## config.mk

```make
export PLATFORM = asap7
export DESIGN_NAME = word_catcher
export DESIGN_NICKNAME = d
export VERILOG_FILES = /design/src/rtl/word_catcher_pkg.sv /design/src/rtl/cereal_rx.sv /design/src/rtl/word_catcher.sv
export SDC_FILE = /design/constraint.sdc
export NUM_CORES = 1
export LEC_CHECK = 0
export ABC_AREA = 1
export BUFFER_PORTS_ARGS = -buffer_cell BUFx2_ASAP7_75t_R
export CORE_UTILIZATION = 40
export CORNER = BC
export DETAILED_ROUTE_END_ITERATION = 10
export PLACE_DENSITY_LB_ADDON = 0.15
export SLEW_MARGIN = 10
export SYNTH_ARGS = -nofsm -noshare
export SYNTH_HDL_FRONTEND = slang
export SYNTH_SLANG_ARGS = --single-unit
```

## constraint.sdc

```tcl
# times in ps, capacitances in fF
create_clock -name sysclk -period 278 [get_ports sysclk]
set_input_delay 13.9 -clock sysclk [delete_from_list [all_inputs] [get_ports sysclk]]
set_output_delay 13.9 -clock sysclk [all_outputs]
set_load 1 [all_outputs]
```

## src/rtl/word_catcher_pkg.sv

```systemverilog
// Shared definitions for the word_catcher serial receiver: RX FSM encoding,
// default timing parameters and the word length ceiling.
package word_catcher_pkg;

  typedef enum logic [2:0] {
    ST_IDLE      = 3'd0,
    ST_START     = 3'd1,
    ST_DATA      = 3'd2,
    ST_STOP      = 3'd3,
    ST_WAIT_HIGH = 3'd4
  } rx_state_t;

  localparam int CLKS_PER_BIT_DEF = 10417;
  localparam int GAP_CLKS_DEF     = 200000;
  localparam int WORD_LEN_MAX     = 63;

endpackage

```

## src/rtl/cereal_rx.sv

```systemverilog
// 8N1 receiver: 2-flop synchronizer, mid-bit sampling FSM, one-cycle
// char_valid / frame_err pulses registered one cycle after the stop sample.
module cereal_rx
  import word_catcher_pkg::*;
#(
  parameter int CLKS_PER_BIT = CLKS_PER_BIT_DEF
) (
  input  logic       sysclk,
  input  logic       rst_n,
  input  logic       rx,
  output logic [7:0] char_data,
  output logic       char_valid,
  output logic       frame_err,
  output logic       busy,
  output logic       start_det,
  output logic [2:0] rx_state
);

  localparam int CNT_W = $clog2(CLKS_PER_BIT);
  localparam logic [CNT_W-1:0] FULL_M1 = CNT_W'(CLKS_PER_BIT - 1);
  localparam logic [CNT_W-1:0] HALF_M1 = CNT_W'(CLKS_PER_BIT / 2 - 1);

  rx_state_t        state_q, state_d;
  logic             sync1, rxs;
  logic [CNT_W-1:0] cnt_q;
  logic [2:0]       bit_q;
  logic [7:0]       shift_q;
  logic             load_half, load_full, shift_en, good_stop, bad_stop;
  logic             cnt_zero;

  assign cnt_zero  = (cnt_q == '0);
  assign start_det = (state_q == ST_IDLE) && !rxs;
  assign busy      = (state_q != ST_IDLE);
  assign rx_state  = state_q;

  always_comb begin
    state_d   = state_q;
    load_half = 1'b0;
    load_full = 1'b0;
    shift_en  = 1'b0;
    good_stop = 1'b0;
    bad_stop  = 1'b0;
    case (state_q)
      ST_IDLE: begin
        if (!rxs) begin
          state_d   = ST_START;
          load_half = 1'b1;
        end
      end
      ST_START: begin
        // A start bit that is high again at mid-bit was a glitch.
        if (cnt_zero) begin
          if (!rxs) begin
            state_d   = ST_DATA;
            load_full = 1'b1;
          end else begin
            state_d = ST_IDLE;
          end
        end
      end
      ST_DATA: begin
        if (cnt_zero) begin
          shift_en  = 1'b1;
          load_full = 1'b1;
          if (bit_q == 3'd7) state_d = ST_STOP;
        end
      end
      ST_STOP: begin
        if (cnt_zero) begin
          if (rxs) begin
            good_stop = 1'b1;
            state_d   = ST_IDLE;
          end else begin
            bad_stop = 1'b1;
            state_d  = ST_WAIT_HIGH;
          end
        end
      end
      ST_WAIT_HIGH: begin
        if (rxs) state_d = ST_IDLE;
      end
      default: state_d = ST_IDLE;
    endcase
  end

  always_ff @(posedge sysclk or negedge rst_n) begin
    if (!rst_n) begin
      state_q    <= ST_IDLE;
      sync1      <= 1'b1;
      rxs        <= 1'b1;
      cnt_q      <= '0;
      bit_q      <= 3'd0;
      shift_q    <= 8'h00;
      char_data  <= 8'h00;
      char_valid <= 1'b0;
      frame_err  <= 1'b0;
    end else begin
      state_q    <= state_d;
      sync1      <= rx;
      rxs        <= sync1;
      char_valid <= good_stop;
      frame_err  <= bad_stop;
      if (load_half)      cnt_q <= HALF_M1;
      else if (load_full) cnt_q <= FULL_M1;
      else if (!cnt_zero) cnt_q <= cnt_q - 1'b1;
      if (state_q == ST_START) bit_q <= 3'd0;
      else if (shift_en)       bit_q <= bit_q + 3'd1;
      if (shift_en)  shift_q   <= {rxs, shift_q[7:1]};
      if (good_stop) char_data <= shift_q;
    end
  end

endmodule

```

## src/rtl/word_catcher.sv

```systemverilog
// Groups received characters into words separated by idle gaps and reports
// each closed word's length, mod-256 checksum and overflow flag.
module word_catcher
  import word_catcher_pkg::*;
#(
  parameter int CLKS_PER_BIT = CLKS_PER_BIT_DEF,
  parameter int GAP_CLKS     = GAP_CLKS_DEF,
  parameter int GAP_W        = 18
) (
  input  logic       sysclk,
  input  logic       rst_n,
  input  logic       rx,
  output logic [7:0] char_data,
  output logic       char_valid,
  output logic       frame_err,
  output logic       word_done,
  output logic [5:0] word_len,
  output logic [7:0] word_sum,
  output logic       word_ovf,
  output logic       busy
);

  localparam logic [GAP_W-1:0] GAP_LAST = GAP_W'(GAP_CLKS - 1);
  localparam logic [5:0]       LEN_MAX  = 6'(WORD_LEN_MAX);

  logic             start_det;
  logic [2:0]       rx_state;
  logic [GAP_W-1:0] gap_q;
  logic [5:0]       len_acc;
  logic [7:0]       sum_acc;
  logic             ovf_acc;

  cereal_rx #(
    .CLKS_PER_BIT(CLKS_PER_BIT)
  ) u_rx (
    .sysclk    (sysclk),
    .rst_n     (rst_n),
    .rx        (rx),
    .char_data (char_data),
    .char_valid(char_valid),
    .frame_err (frame_err),
    .busy      (busy),
    .start_det (start_det),
    .rx_state  (rx_state)
  );

  // A start bit seen on the closing cycle wins: the word stays open.
  always_ff @(posedge sysclk or negedge rst_n) begin
    if (!rst_n) begin
      gap_q     <= '0;
      len_acc   <= 6'd0;
      sum_acc   <= 8'h00;
      ovf_acc   <= 1'b0;
      word_done <= 1'b0;
      word_len  <= 6'd0;
      word_sum  <= 8'h00;
      word_ovf  <= 1'b0;
    end else begin
      word_done <= 1'b0;
      if (char_valid) begin
        if (len_acc != LEN_MAX) len_acc <= len_acc + 6'd1;
        else                    ovf_acc <= 1'b1;
        sum_acc <= sum_acc + char_data;
        gap_q   <= '0;
      end else if ((rx_state != ST_IDLE) || start_det) begin
        gap_q <= '0;
      end else if (len_acc != 6'd0) begin
        if (gap_q == GAP_LAST) begin
          word_done <= 1'b1;
          word_len  <= len_acc;
          word_sum  <= sum_acc;
          word_ovf  <= ovf_acc;
          len_acc   <= 6'd0;
          sum_acc   <= 8'h00;
          ovf_acc   <= 1'b0;
          gap_q     <= '0;
        end else begin
          gap_q <= gap_q + 1'b1;
        end
      end
    end
  end

endmodule

```

; ---- After elaboration in Yosys (flattened, before gate mapping)
; Cells that the tools add are included.
[word_totals]
input_bits = 3
wordCells = 103
out_inout_bits = 27
register_bits = 89
[classes]
n_reduce_logical = 16
add_sub_neg = 5
eq_ne = 17
muxes = 46
bitwise_logic = 2
[op_table]
columns = operator, n
row1 = two-way mux 18 bit, 4
row2 = two-way mux 14 bit, 3
row3 = two-way mux 8 bit, 4
row4 = two-way mux 6 bit, 5
row5 = two-way mux 3 bit, 9
row6 = adder 18 x 1 -> 18 bit (second input constant), 1
row7 = equality test 18 bit (second input constant), 1
row8 = two-way mux 1 bit, 18
row9 = case mux 3 bit (5 select lines), 1
row10 = zero test 14 bit, 1
row11 = subtractor 14 x 1 -> 14 bit (second input constant), 1
row12 = != test 2 x 1 -> 1 bit (second input constant), 6
row13 = AND reduction 4 bit, 3
row14 = adder 8 bit, 1
row15 = adder 6 x 1 -> 6 bit (second input constant), 1
row16 = equality test 3 x 2 -> 1 bit (second input constant), 2
row17 = equality test 3 bit (second input constant), 2
row18 = != test 2 bit (second input constant), 3
row19 = != test 6 bit (second input constant), 1
row20 = AND reduction 6 bit, 1
row21 = nonzero test 2 bit, 3
row22 = nonzero test 3 bit, 2
row23 = nonzero test 6 bit, 1
row24 = adder 3 x 1 -> 3 bit (second input constant), 1
row25 = other kinds (10), 11

; ---- Logic depth before layout (Yosys ltp)
; Gate-level depths: netlist of the first run.
[logic_depth]
depth_word = 5
mapped_depth = 10

; ---- By module
; Synthesis of the first run repeated with hierarchy kept, for this count alone.
[unflattened]
cells_unflattened = 570
area_unflattened_um2 = 81.838
[by_module_without_submodules]
columns = module, instances, seq_area_each_um2, area_per_inst_um2, cells_per_inst
row1 = word_catcher, 1, 18.575, 50.111, 368
row2 = cereal_rx, 1, 15.163, 31.726, 202

; ---- Worst setup path after synthesis of the first run
; Ideal clock, no wire load.
[synth_path]
path_type = reg-to-reg
from = register u_rx.cnt_q[0]
to = register u_rx.shift_q[7]
slack_ps = 56.2
arrival_ps = 207.2
required_time_ps = 263.3
stages_incl_launch_ff = 10
path_buffers = 1
path_cell_list = DFFASRHQNx1 NAND2x2 NOR2x2 NAND2x2 NOR2x2 NAND2x2 NOR2x2 BUFx6f NOR2x1 AO21x2
[synth_via]
elab_chain_cells = 3
[synth_lines]
columns = item, line
row1 = from (decl), cereal_rx.sv:25  ; logic [CNT_W-1:0] cnt_q;
row2 = from (signal assigned), cereal_rx.sv:105  ; else if (!cnt_zero) cnt_q <= cnt_q - 1'b1;
row3 = zero test 14 bit, cereal_rx.sv:31  ; assign cnt_zero = (cnt_q == '0);
row4 = two-way mux 1 bit, cereal_rx.sv:62  ; if (cnt_zero) begin
row5 = two-way mux 1 bit, cereal_rx.sv:43  ; case (state_q)
row6 = to (signal assigned), cereal_rx.sv:108  ; if (shift_en) shift_q <= {rxs, shift_q[7:1]};
row7 = to (decl), cereal_rx.sv:27  ; logic [7:0] shift_q;
; No other way between the ends.
; A chain may end at the register's enable or synchronous reset.

; ---- Worst setup path in the final report of the first run
[layout_path]
from = register u_rx.cnt_q[0]
to = register u_rx.bit_q[0]
[layout_via]
elab_chain_cells = 4
[layout_lines]
columns = item, line
row1 = zero test 14 bit, cereal_rx.sv:31
row2 = two-way mux 1 bit, cereal_rx.sv:62
row3 = two-way mux 1 bit, cereal_rx.sv:43
row4 = nonzero test 2 bit (no source line), n/a
row5 = to (signal assigned), cereal_rx.sv:107  ; else if (shift_en) bit_q <= bit_q + 3'd1;
row6 = to (decl), cereal_rx.sv:26  ; logic [2:0] bit_q;
; No other way between the ends.

==> impl_metrics.json, run 1 <==
{
  "buffer_type_at_the_clock_tree_root": "BUFx4_ASAP7_75t_R",
  "initial_core_util_pct": 40.44,
  "yosys.cell_count.top_type": "DFFASRHQNx1_ASAP7_75t_R",
  "critPathKind": "flop to flop",
  "min_period_ps": 249.2,
  "status": "finished, final reports clean",
  "detailroute.via_count": 4705,
  "synthesis.area_um2": 76.98,
  "ffs_w_async_s_r_synth_pct": 100.0,
  "worstSkewPairLatency_ps": 50,
  "powerDensity_nw_per_um2": 6854,
  "hold_path.class": "primary input to async pin",
  "worst_setup_path_start_kind": "flop",
  "fmaxAchievable_mhz": 4014,
  "post_synth.cell_area_avg_um2": 0.1413,
  "post_route_cells_drive_above_1_share_pct": 17.75,
  "synth_cell_types": 32,
  "synth_comb_area_leader": "simple AND/OR/NAND/NOR gates",
  "antenna_diode_count": 0,
  "firstDrtPassIters": 3,
  "floorplan.die.width_um": 15.87,
  "top_layer": "M5",
  "cts_tree": "built",
  "post_synth_fa_ha_maj_area_fraction_pct": 0.2652,
  "final-instance-count-excl-fill": 778,
  "critPathRequiredTime_ps": 316,
  "hpwlAfterDp_um": 937.8,
  "synth-xor-area-share_pct": 4.375,
  "power.static_leakage_nw": 41.92,
  "inserted_clock_buffers": 9,
  "global_route_wire_length_before_repair_mm": 2.120,
  "post_synth_inst_count": 545,
  "timing.rr.start": "u_rx.cnt_q[0]",
  "via_count_of_the_first_global_routing_pass": 4501,
  "timing.critical_path.to_type": "flop",
  "clock_path_buffers": 2,
  "floorplan.die.height_um": 15.87,
  "critical_path_arrival_ps": 287,
  "antenna_viol_nets_final": 0,
  "gp_congestion": 0.5495,
  "synth_commonest_cells": "89 x DFFASRHQNx1_ASAP7_75t_R, 86 x INVx1_ASAP7_75t_R, 72 x NAND2x1_ASAP7_75t_R",
  "worst-path-max-fanout": 18,
  "post-route-cell-area_um2": 87.33,
  "multi_input_comb_area_um2": 37.76,
  "grt_usage_pct": 6.517,
  "synthesis.yosys.warnings": 1,
  "finalHoldViolCount": 0,
  "floorplan.die_area_um2": 251.9,
  "post_cts_setup_driven_buffer_insertion_count": 0,
  "wl_m3_um": 637,
  "post_synth_and_or_nand_nor_area_fraction_pct": 24.45,
  "max_slew_margin_pct": 49.16,
  "avgViaCountPerCell": 6.048,
  "io-pin-count": 30,
  "final_slew_viol_count": 0,
  "cts_resized": 0,
  "drt-total-wl_mm": 1.263,
  "nFillCells": 1029,
  "routedWlPerCell_um": 1.623,
  "global_route.overflow_total": 0,
  "fin_setup_tns_ps": 0,
  "synthFlopType": "DFFASRHQNx1_ASAP7_75t_R",
  "synth.yosys.seq_area_share_pct": 43.83,
  "core.rowCount": 51,
  "final_nets": 675,
  "syn_to_final_growth_pct": 13.45,
  "clkSlewWorstSetupHoldPaths_ps": 22,
  "total_area_of_sequential_cells_um2": 33.74,
  "postSynthRegisterBits": 89,
  "port_buffers": 29,
  "m4WireLength_um": 56,
  "worst_clock_skew_ps": 4.884,
  "first_iter_violations": 76,
  "remaining_drc_errors": 0,
  "routedLengthm2_um": 539,
  "synth_top_cell_area_share_pct": 43.83,
  "tightest_slew_ps": 162.7,
  "rsz0062_at_grt": "false",
  "number_of_h_tree_branching_levels": 3,
  "max-cap-violations": 0,
  "synth_compound_gate_area_share_pct": 19.96,
  "synth_top_area_cell": "DFFASRHQNx1_ASAP7_75t_R",
  "final-setup-viol-count": 0,
  "vdd_ir_drop_max_uv": 2387,
  "place_area_um2": 85.15,
  "post_cts_hold_buffer_count": 7,
  "placedCellCount": 755,
  "final.period_utilization_pct": 89.62,
  "floorplan_core_area_um2": 190.4,
  "cts_num_sinks": 89,
  "largest_net_degree_at_the_start_of_global_routing": 42,
  "top_cells_by_area_in_the_synthesized_netlist": "DFFASRHQNx1_ASAP7_75t_R 44%, OAI21x1_ASAP7_75t_R 10%, NAND2x1_ASAP7_75t_R 8.2%",
  "critPathLaunch": "u_rx.cnt_q[0]"
}
## cell families after synthesis
| group | after synthesis |
|---|---|
| AND/OR/NAND/NOR | 191 |
| AO/OA/AOI/OAI | 137 |
| buffers and inverters | 105 |
| flip-flops | 89 |
| XOR/XNOR | 21 |
| adder cells (fa/ha/maj) | 1 |
| other | 1 |
## metrics by stage
step | worst slack, ps | power [mW] | hold WS [ps] | utilization [%]
6_report | 28.85 | 0.5986 | 4.416 | 45.88
5_1_grt | 20.27 | 0.6221 | 7.323 | 45.88
3_5_place_dp | 30.11 | 0.3068 | 15.06 | 44.73
4_1_cts | 27.39 | 0.6051 | 7.194 | 45.88
3_3_place_gp | 32.60 | 0.3067 | 15.07 | 44.73
2_1_floorplan | 56.15 | 0.2950 | -11.89 | -
## sequential cells by signal, indices dropped and copies added, names as in the netlist, 3 cells and up
signal          count
sum_acc             8
u_rx.cnt_q         14
u_rx.char_data      8
len_acc             6
u_rx.rx_state       3
u_rx.bit_q          3
gap_q              18
u_rx.shift_q        8
word_sum            8
word_len            6
## path summary, 6_finish.rpt
path,cells after the start,slack (ps),end
min,3,4,word_sum[4]
min in group sysclk,5,9,u_rx.sync1
max in group asynchronous,4,189,gap_q[9]
max,8,29,u_rx.bit_q[0]
max reg2reg,8,29,u_rx.bit_q[0]
min reg2reg,1,30,u_rx.rxs
## layout make-up
class	count	share of cell area [%]
well taps	102	3.406
clock inverters	5	0.5175
flip-flops and latches	89	38.63
clock buffers	11	1.402
repair buffers	44	3.873
multi-input cells	350	43.24
inverters	88	4.474
tie cells	89	4.457
## critical path: stages (launching register included)
cell	delay, ps
DFFASRHQNx1_ASAP7_75t_R	55
NAND2x2_ASAP7_75t_R	20
NOR2x2_ASAP7_75t_R	17
NAND2x2_ASAP7_75t_R	17
NOR2x2_ASAP7_75t_R	15
NAND2x2_ASAP7_75t_R	30
NOR2x2_ASAP7_75t_R	40
XOR2x2_ASAP7_75t_R	32
NOR2x1_ASAP7_75t_R	7
## layout by cell type (no fill, tap or decap), types with 14 or more instances in the layout
| cell type | n |
|---|---|
| AO21x1_ASAP7_75t_R | 27 |
| AOI21x1_ASAP7_75t_R | 24 |
| BUFx2_ASAP7_75t_R | 37 |
| DFFASRHQNx1_ASAP7_75t_R | 89 |
| INVx1_ASAP7_75t_R | 86 |
| NAND2x1_ASAP7_75t_R | 72 |
| NOR2x1_ASAP7_75t_R | 64 |
| OAI21x1_ASAP7_75t_R | 69 |
| TIEHIx1_ASAP7_75t_R | 89 |
| XOR2x2_ASAP7_75t_R | 14 |
## where the power goes
| group | internal [mW] | leakage [nW] | switching, mW |
|---|---|---|---|
| logic | 0.00370 | 31.5 | 0.0229 |
| clock network | 0.119 | 1.30 | 0.180 |
| registers | 0.272 | 9.09 | 0.000913 |
## routing by layer
| layer | global-route usage, % | vias to the layer above |
|---|---|---|
| M3 | 13.18 | 121 |
| M2 | 15.43 | 2689 |
| M1 | - | 1869 |
| M4 | 1.299 | 26 |
| M7 | 0 | - |
| M6 | 0 | 0 |
| M5 | 1.991 | 0 |
No activity file was read; power rests on OpenSTA's default activity.
==> run 2, diff against run 1 <==
--- a/config.mk
+++ b/config.mk
@@ -5,12 +5,13 @@
 export SDC_FILE = /design/constraint.sdc
 export NUM_CORES = 1
 export LEC_CHECK = 0
-export ABC_AREA = 1
 export BUFFER_PORTS_ARGS = -buffer_cell BUFx2_ASAP7_75t_R
 export CORE_UTILIZATION = 40
 export CORNER = BC
+export CTS_CLUSTER_DIAMETER = 20
 export DETAILED_ROUTE_END_ITERATION = 10
 export PLACE_DENSITY_LB_ADDON = 0.15
+export RECOVER_POWER = 25
 export SLEW_MARGIN = 10
 export SYNTH_ARGS = -nofsm -noshare
 export SYNTH_HDL_FRONTEND = slang
==> run 2 against run 1 <==
The flow now finishes with violations (hold timing). Sequential share of layout area grew 4.0 points. Clock power up 15%. Flip-flop and latch count is the same. Cell count fell by 13%. Clock skew decreased by 0.50 ps. Non-clock buffer count increased by 2. Critical path type unchanged. Register-to-register slack lost 3 ps. Setup slack got worse by 3.3 ps. Combinational power is essentially flat.
==> impl_metrics.json, run 2 <==
{
  "status": "finished with violations",
  "violations_in_the_final_reports": "hold timing",
  "clock_power_share_pct": 53.6,
  "number_of_flip_flops_under_the_largest_register_name": 18,
  "final-instance-count-excl-fill": 678,
  "remaining_drc_errors": 0,
  "postSynthRegisterBits": 89,
  "antenna_diode_count": 0,
  "synth_commonest_cells": "89 x DFFASRHQNx1_ASAP7_75t_R, 53 x INVx1_ASAP7_75t_R, 40 x AND2x2_ASAP7_75t_R",
  "post_synth.cell_area_avg_um2": 0.1522,
  "fin_setup_tns_ps": 0,
  "top_cells_by_area_in_the_synthesized_netlist": "DFFASRHQNx1_ASAP7_75t_R 49%, AND2x2_ASAP7_75t_R 5.1%, AND3x1_ASAP7_75t_R 4.4%",
  "post_cts_setup_driven_buffer_insertion_count": 0,
  "vdd_ir_drop_max_uv": 2409,
  "synthFlopType": "DFFASRHQNx1_ASAP7_75t_R",
  "floorplan.die.width_um": 15.07,
  "hold_slack_ps": -7.688,
  "global_route_wire_length_before_repair_mm": 1.875,
  "mostFrequentLayoutCells": "89 x DFFASRHQNx1_ASAP7_75t_R, 89 x TIEHIx1_ASAP7_75t_R, 53 x INVx1_ASAP7_75t_R",
  "syn_to_final_growth_pct": 15.83,
  "grt_usage_pct": 6.276,
  "floorplan.die_area_um2": 227.2,
  "power.static_leakage_nw": 40.90,
  "first_iter_violations": 121,
  "core.rowCount": 48,
  "critical_path_arrival_ps": 289,
  "critPathKind": "flop to flop",
  "min_period_ps": 252.5,
  "port_buffers": 29,
  "top_regs": "gap_q x18, u_rx.cnt_q x14",
  "intPower_mw": 0.4672,
  "cts_num_sinks": 89,
  "number_of_h_tree_branching_levels": 3,
  "pwr-share-seq_pct": 42.3,
  "post_synth_inst_count": 449,
  "cpLargestDelayFamily": "simple AND/OR/NAND/NOR gates",
  "initial_core_util_pct": 40.53,
  "max-cap-violations": 0,
  "synth_top_cell_area_share_pct": 49.36,
  "finalHoldViolCount": 7,
  "final_core_utilization_pct": 46.94,
  "critical_path.most_common_cell": "OR4x1_ASAP7_75t_R",
  "final_nets": 581,
  "cts_resized": 0,
  "final_slew_viol_count": 0,
  "global_route.overflow_total": 0,
  "synthesis.yosys.warnings": 1,
  "fmaxAchievable_mhz": 3961,
  "powerDensity_nw_per_um2": 8149,
  "firstDrtPassIters": 4,
  "gp_congestion": 0.5411,
  "clock_path_buffers": 2,
  "routedWlPerCell_um": 1.662,
  "hpwlAfterDp_um": 827.1,
  "tightest_slew_ps": 153.1,
  "buffer_type_at_the_clock_tree_root": "BUFx4_ASAP7_75t_R",
  "power_frac_comb_pct": 4.1,
  "post_route_cells_drive_above_1_share_pct": 31.10,
  "floorplan.die.height_um": 15.07,
  "net-switching-power_mw": 0.1779,
  "worstSkewPairLatency_ps": 49,
  "hold_path.class": "primary input to async pin",
  "worst_clock_skew_ps": 4.388,
  "avgViaCountPerCell": 6.453,
  "worst_setup_path_start_kind": "flop",
  "synth.yosys.seq_area_share_pct": 49.36,
  "final-setup-viol-count": 0,
  "critPathRequiredTime_ps": 314,
  "placedCellCount": 657,
  "max_slew_margin_pct": 52.15,
  "yosys.cell_count.top_type": "DFFASRHQNx1_ASAP7_75t_R",
  "crit_chain": "OR4x1, OR4x1, AO21x1, OR5x1, XOR2x2, AND2x4",
  "critical_path.n_buffers_inverters": 0,
  "post_cts_hold_buffer_count": 5,
  "io-pin-count": 30,
  "cp_slowest_stage_delay_ps": 52,
  "timing.critical_path.slowest_stage_cell": "DFFASRHQNx1_ASAP7_75t_R",
  "clkSlewWorstSetupHoldPaths_ps": 22,
  "cts_tree": "built",
  "antenna_viol_nets_final": 0,
  "p_sw_share_pct": 27.57,
  "report.power.total_mw": 0.6451,
  "inserted_clock_buffers": 9,
  "via_count_of_the_first_global_routing_pass": 3978,
  "ffs_w_async_s_r_synth_pct": 100.0,
  "largest-register": "gap_q",
  "detailroute.via_count": 4375,
  "synth_top_area_cell": "DFFASRHQNx1_ASAP7_75t_R",
  "synth_cell_types": 42,
  "final.period_utilization_pct": 90.82,
  "timing.critical_path.to_type": "flop",
  "largest_net_degree_at_the_start_of_global_routing": 42,
  "drt-total-wl_mm": 1.127,
  "worst-path-max-fanout": 9,
  "rsz0062_at_grt": "false",
  "synthesis.area_um2": 68.35,
  "floorplan_core_area_um2": 168.7
}
[run 2: final cells by class]
class | count | area [µm²]
tie cells | 89 | 3.893
inverters | 53 | 2.318
repair buffers | 46 | 3.499
multi-input cells | 289 | 30.81
clock buffers | 16 | 2.114
flip-flops and latches | 89 | 33.74
fillers | 855 | 89.49
well taps | 96 | 2.799
[run 2: per-layer routing]
layer	track usage (%)	vias up	routed length, µm
M5	2.101	0	27
M6	0	0	0
M4	1.340	29	65
M2	14.77	2504	468
M3	12.48	160	565
M1	-	1682	-
M7	0	-	0
[run 2: per-stage QoR]
step / setup WS (ps) / instance area [µm²]
after global routing: 18.92 / 79.17
final: 25.51 / 79.17
after floorplan: 32.92 / 72.20
after detailed placement: 27.32 / 76.78
after CTS: 23.69 / 79.26
after global placement: 30.65 / 76.78
[run 2: kinds of logic after synthesis]
| kind of cell | after synthesis | share of synthesized area [%] |
|---|---|---|
| AOI/OAI and AO/OA | 110 | 17.85 |
| xor gates and xnor gates | 23 | 5.397 |
| adders and majority gates | 5 | 1.067 |
| buffers and inverters | 70 | 5.503 |
| DFF | 89 | 49.36 |
| other | 1 | 0.06399 |
| and+or+nand+nor | 151 | 20.76 |
[run 2: final timing paths]
path | start | endpoint | slack (ps) | cells past startpoint
hold reg to reg | u_rx.sync1 | u_rx.rxs | 31 | 1
hold / removal | rst_n | gap_q[6] | -8 | 2
min in group sysclk | rx | u_rx.sync1 | 11 | 5
setup / recovery | gap_q[3] | gap_q[14] | 26 | 6
setup reg to reg | gap_q[3] | gap_q[14] | 26 | 6
max in group asynchronous | rst_n | u_rx.char_data[5] | 178 | 3
[run 2: power groups by stage]
stage | Combinational, mW | Sequential [mW] | Clock (mW)
floorplan | 0.0136 | 0.282 | 0
global placement | 0.0256 | 0.282 | 0
detailed placement | 0.0256 | 0.282 | 0
CTS | 0.0271 | 0.273 | 0.355
global route | 0.0290 | 0.273 | 0.367
finish | 0.0266 | 0.273 | 0.345
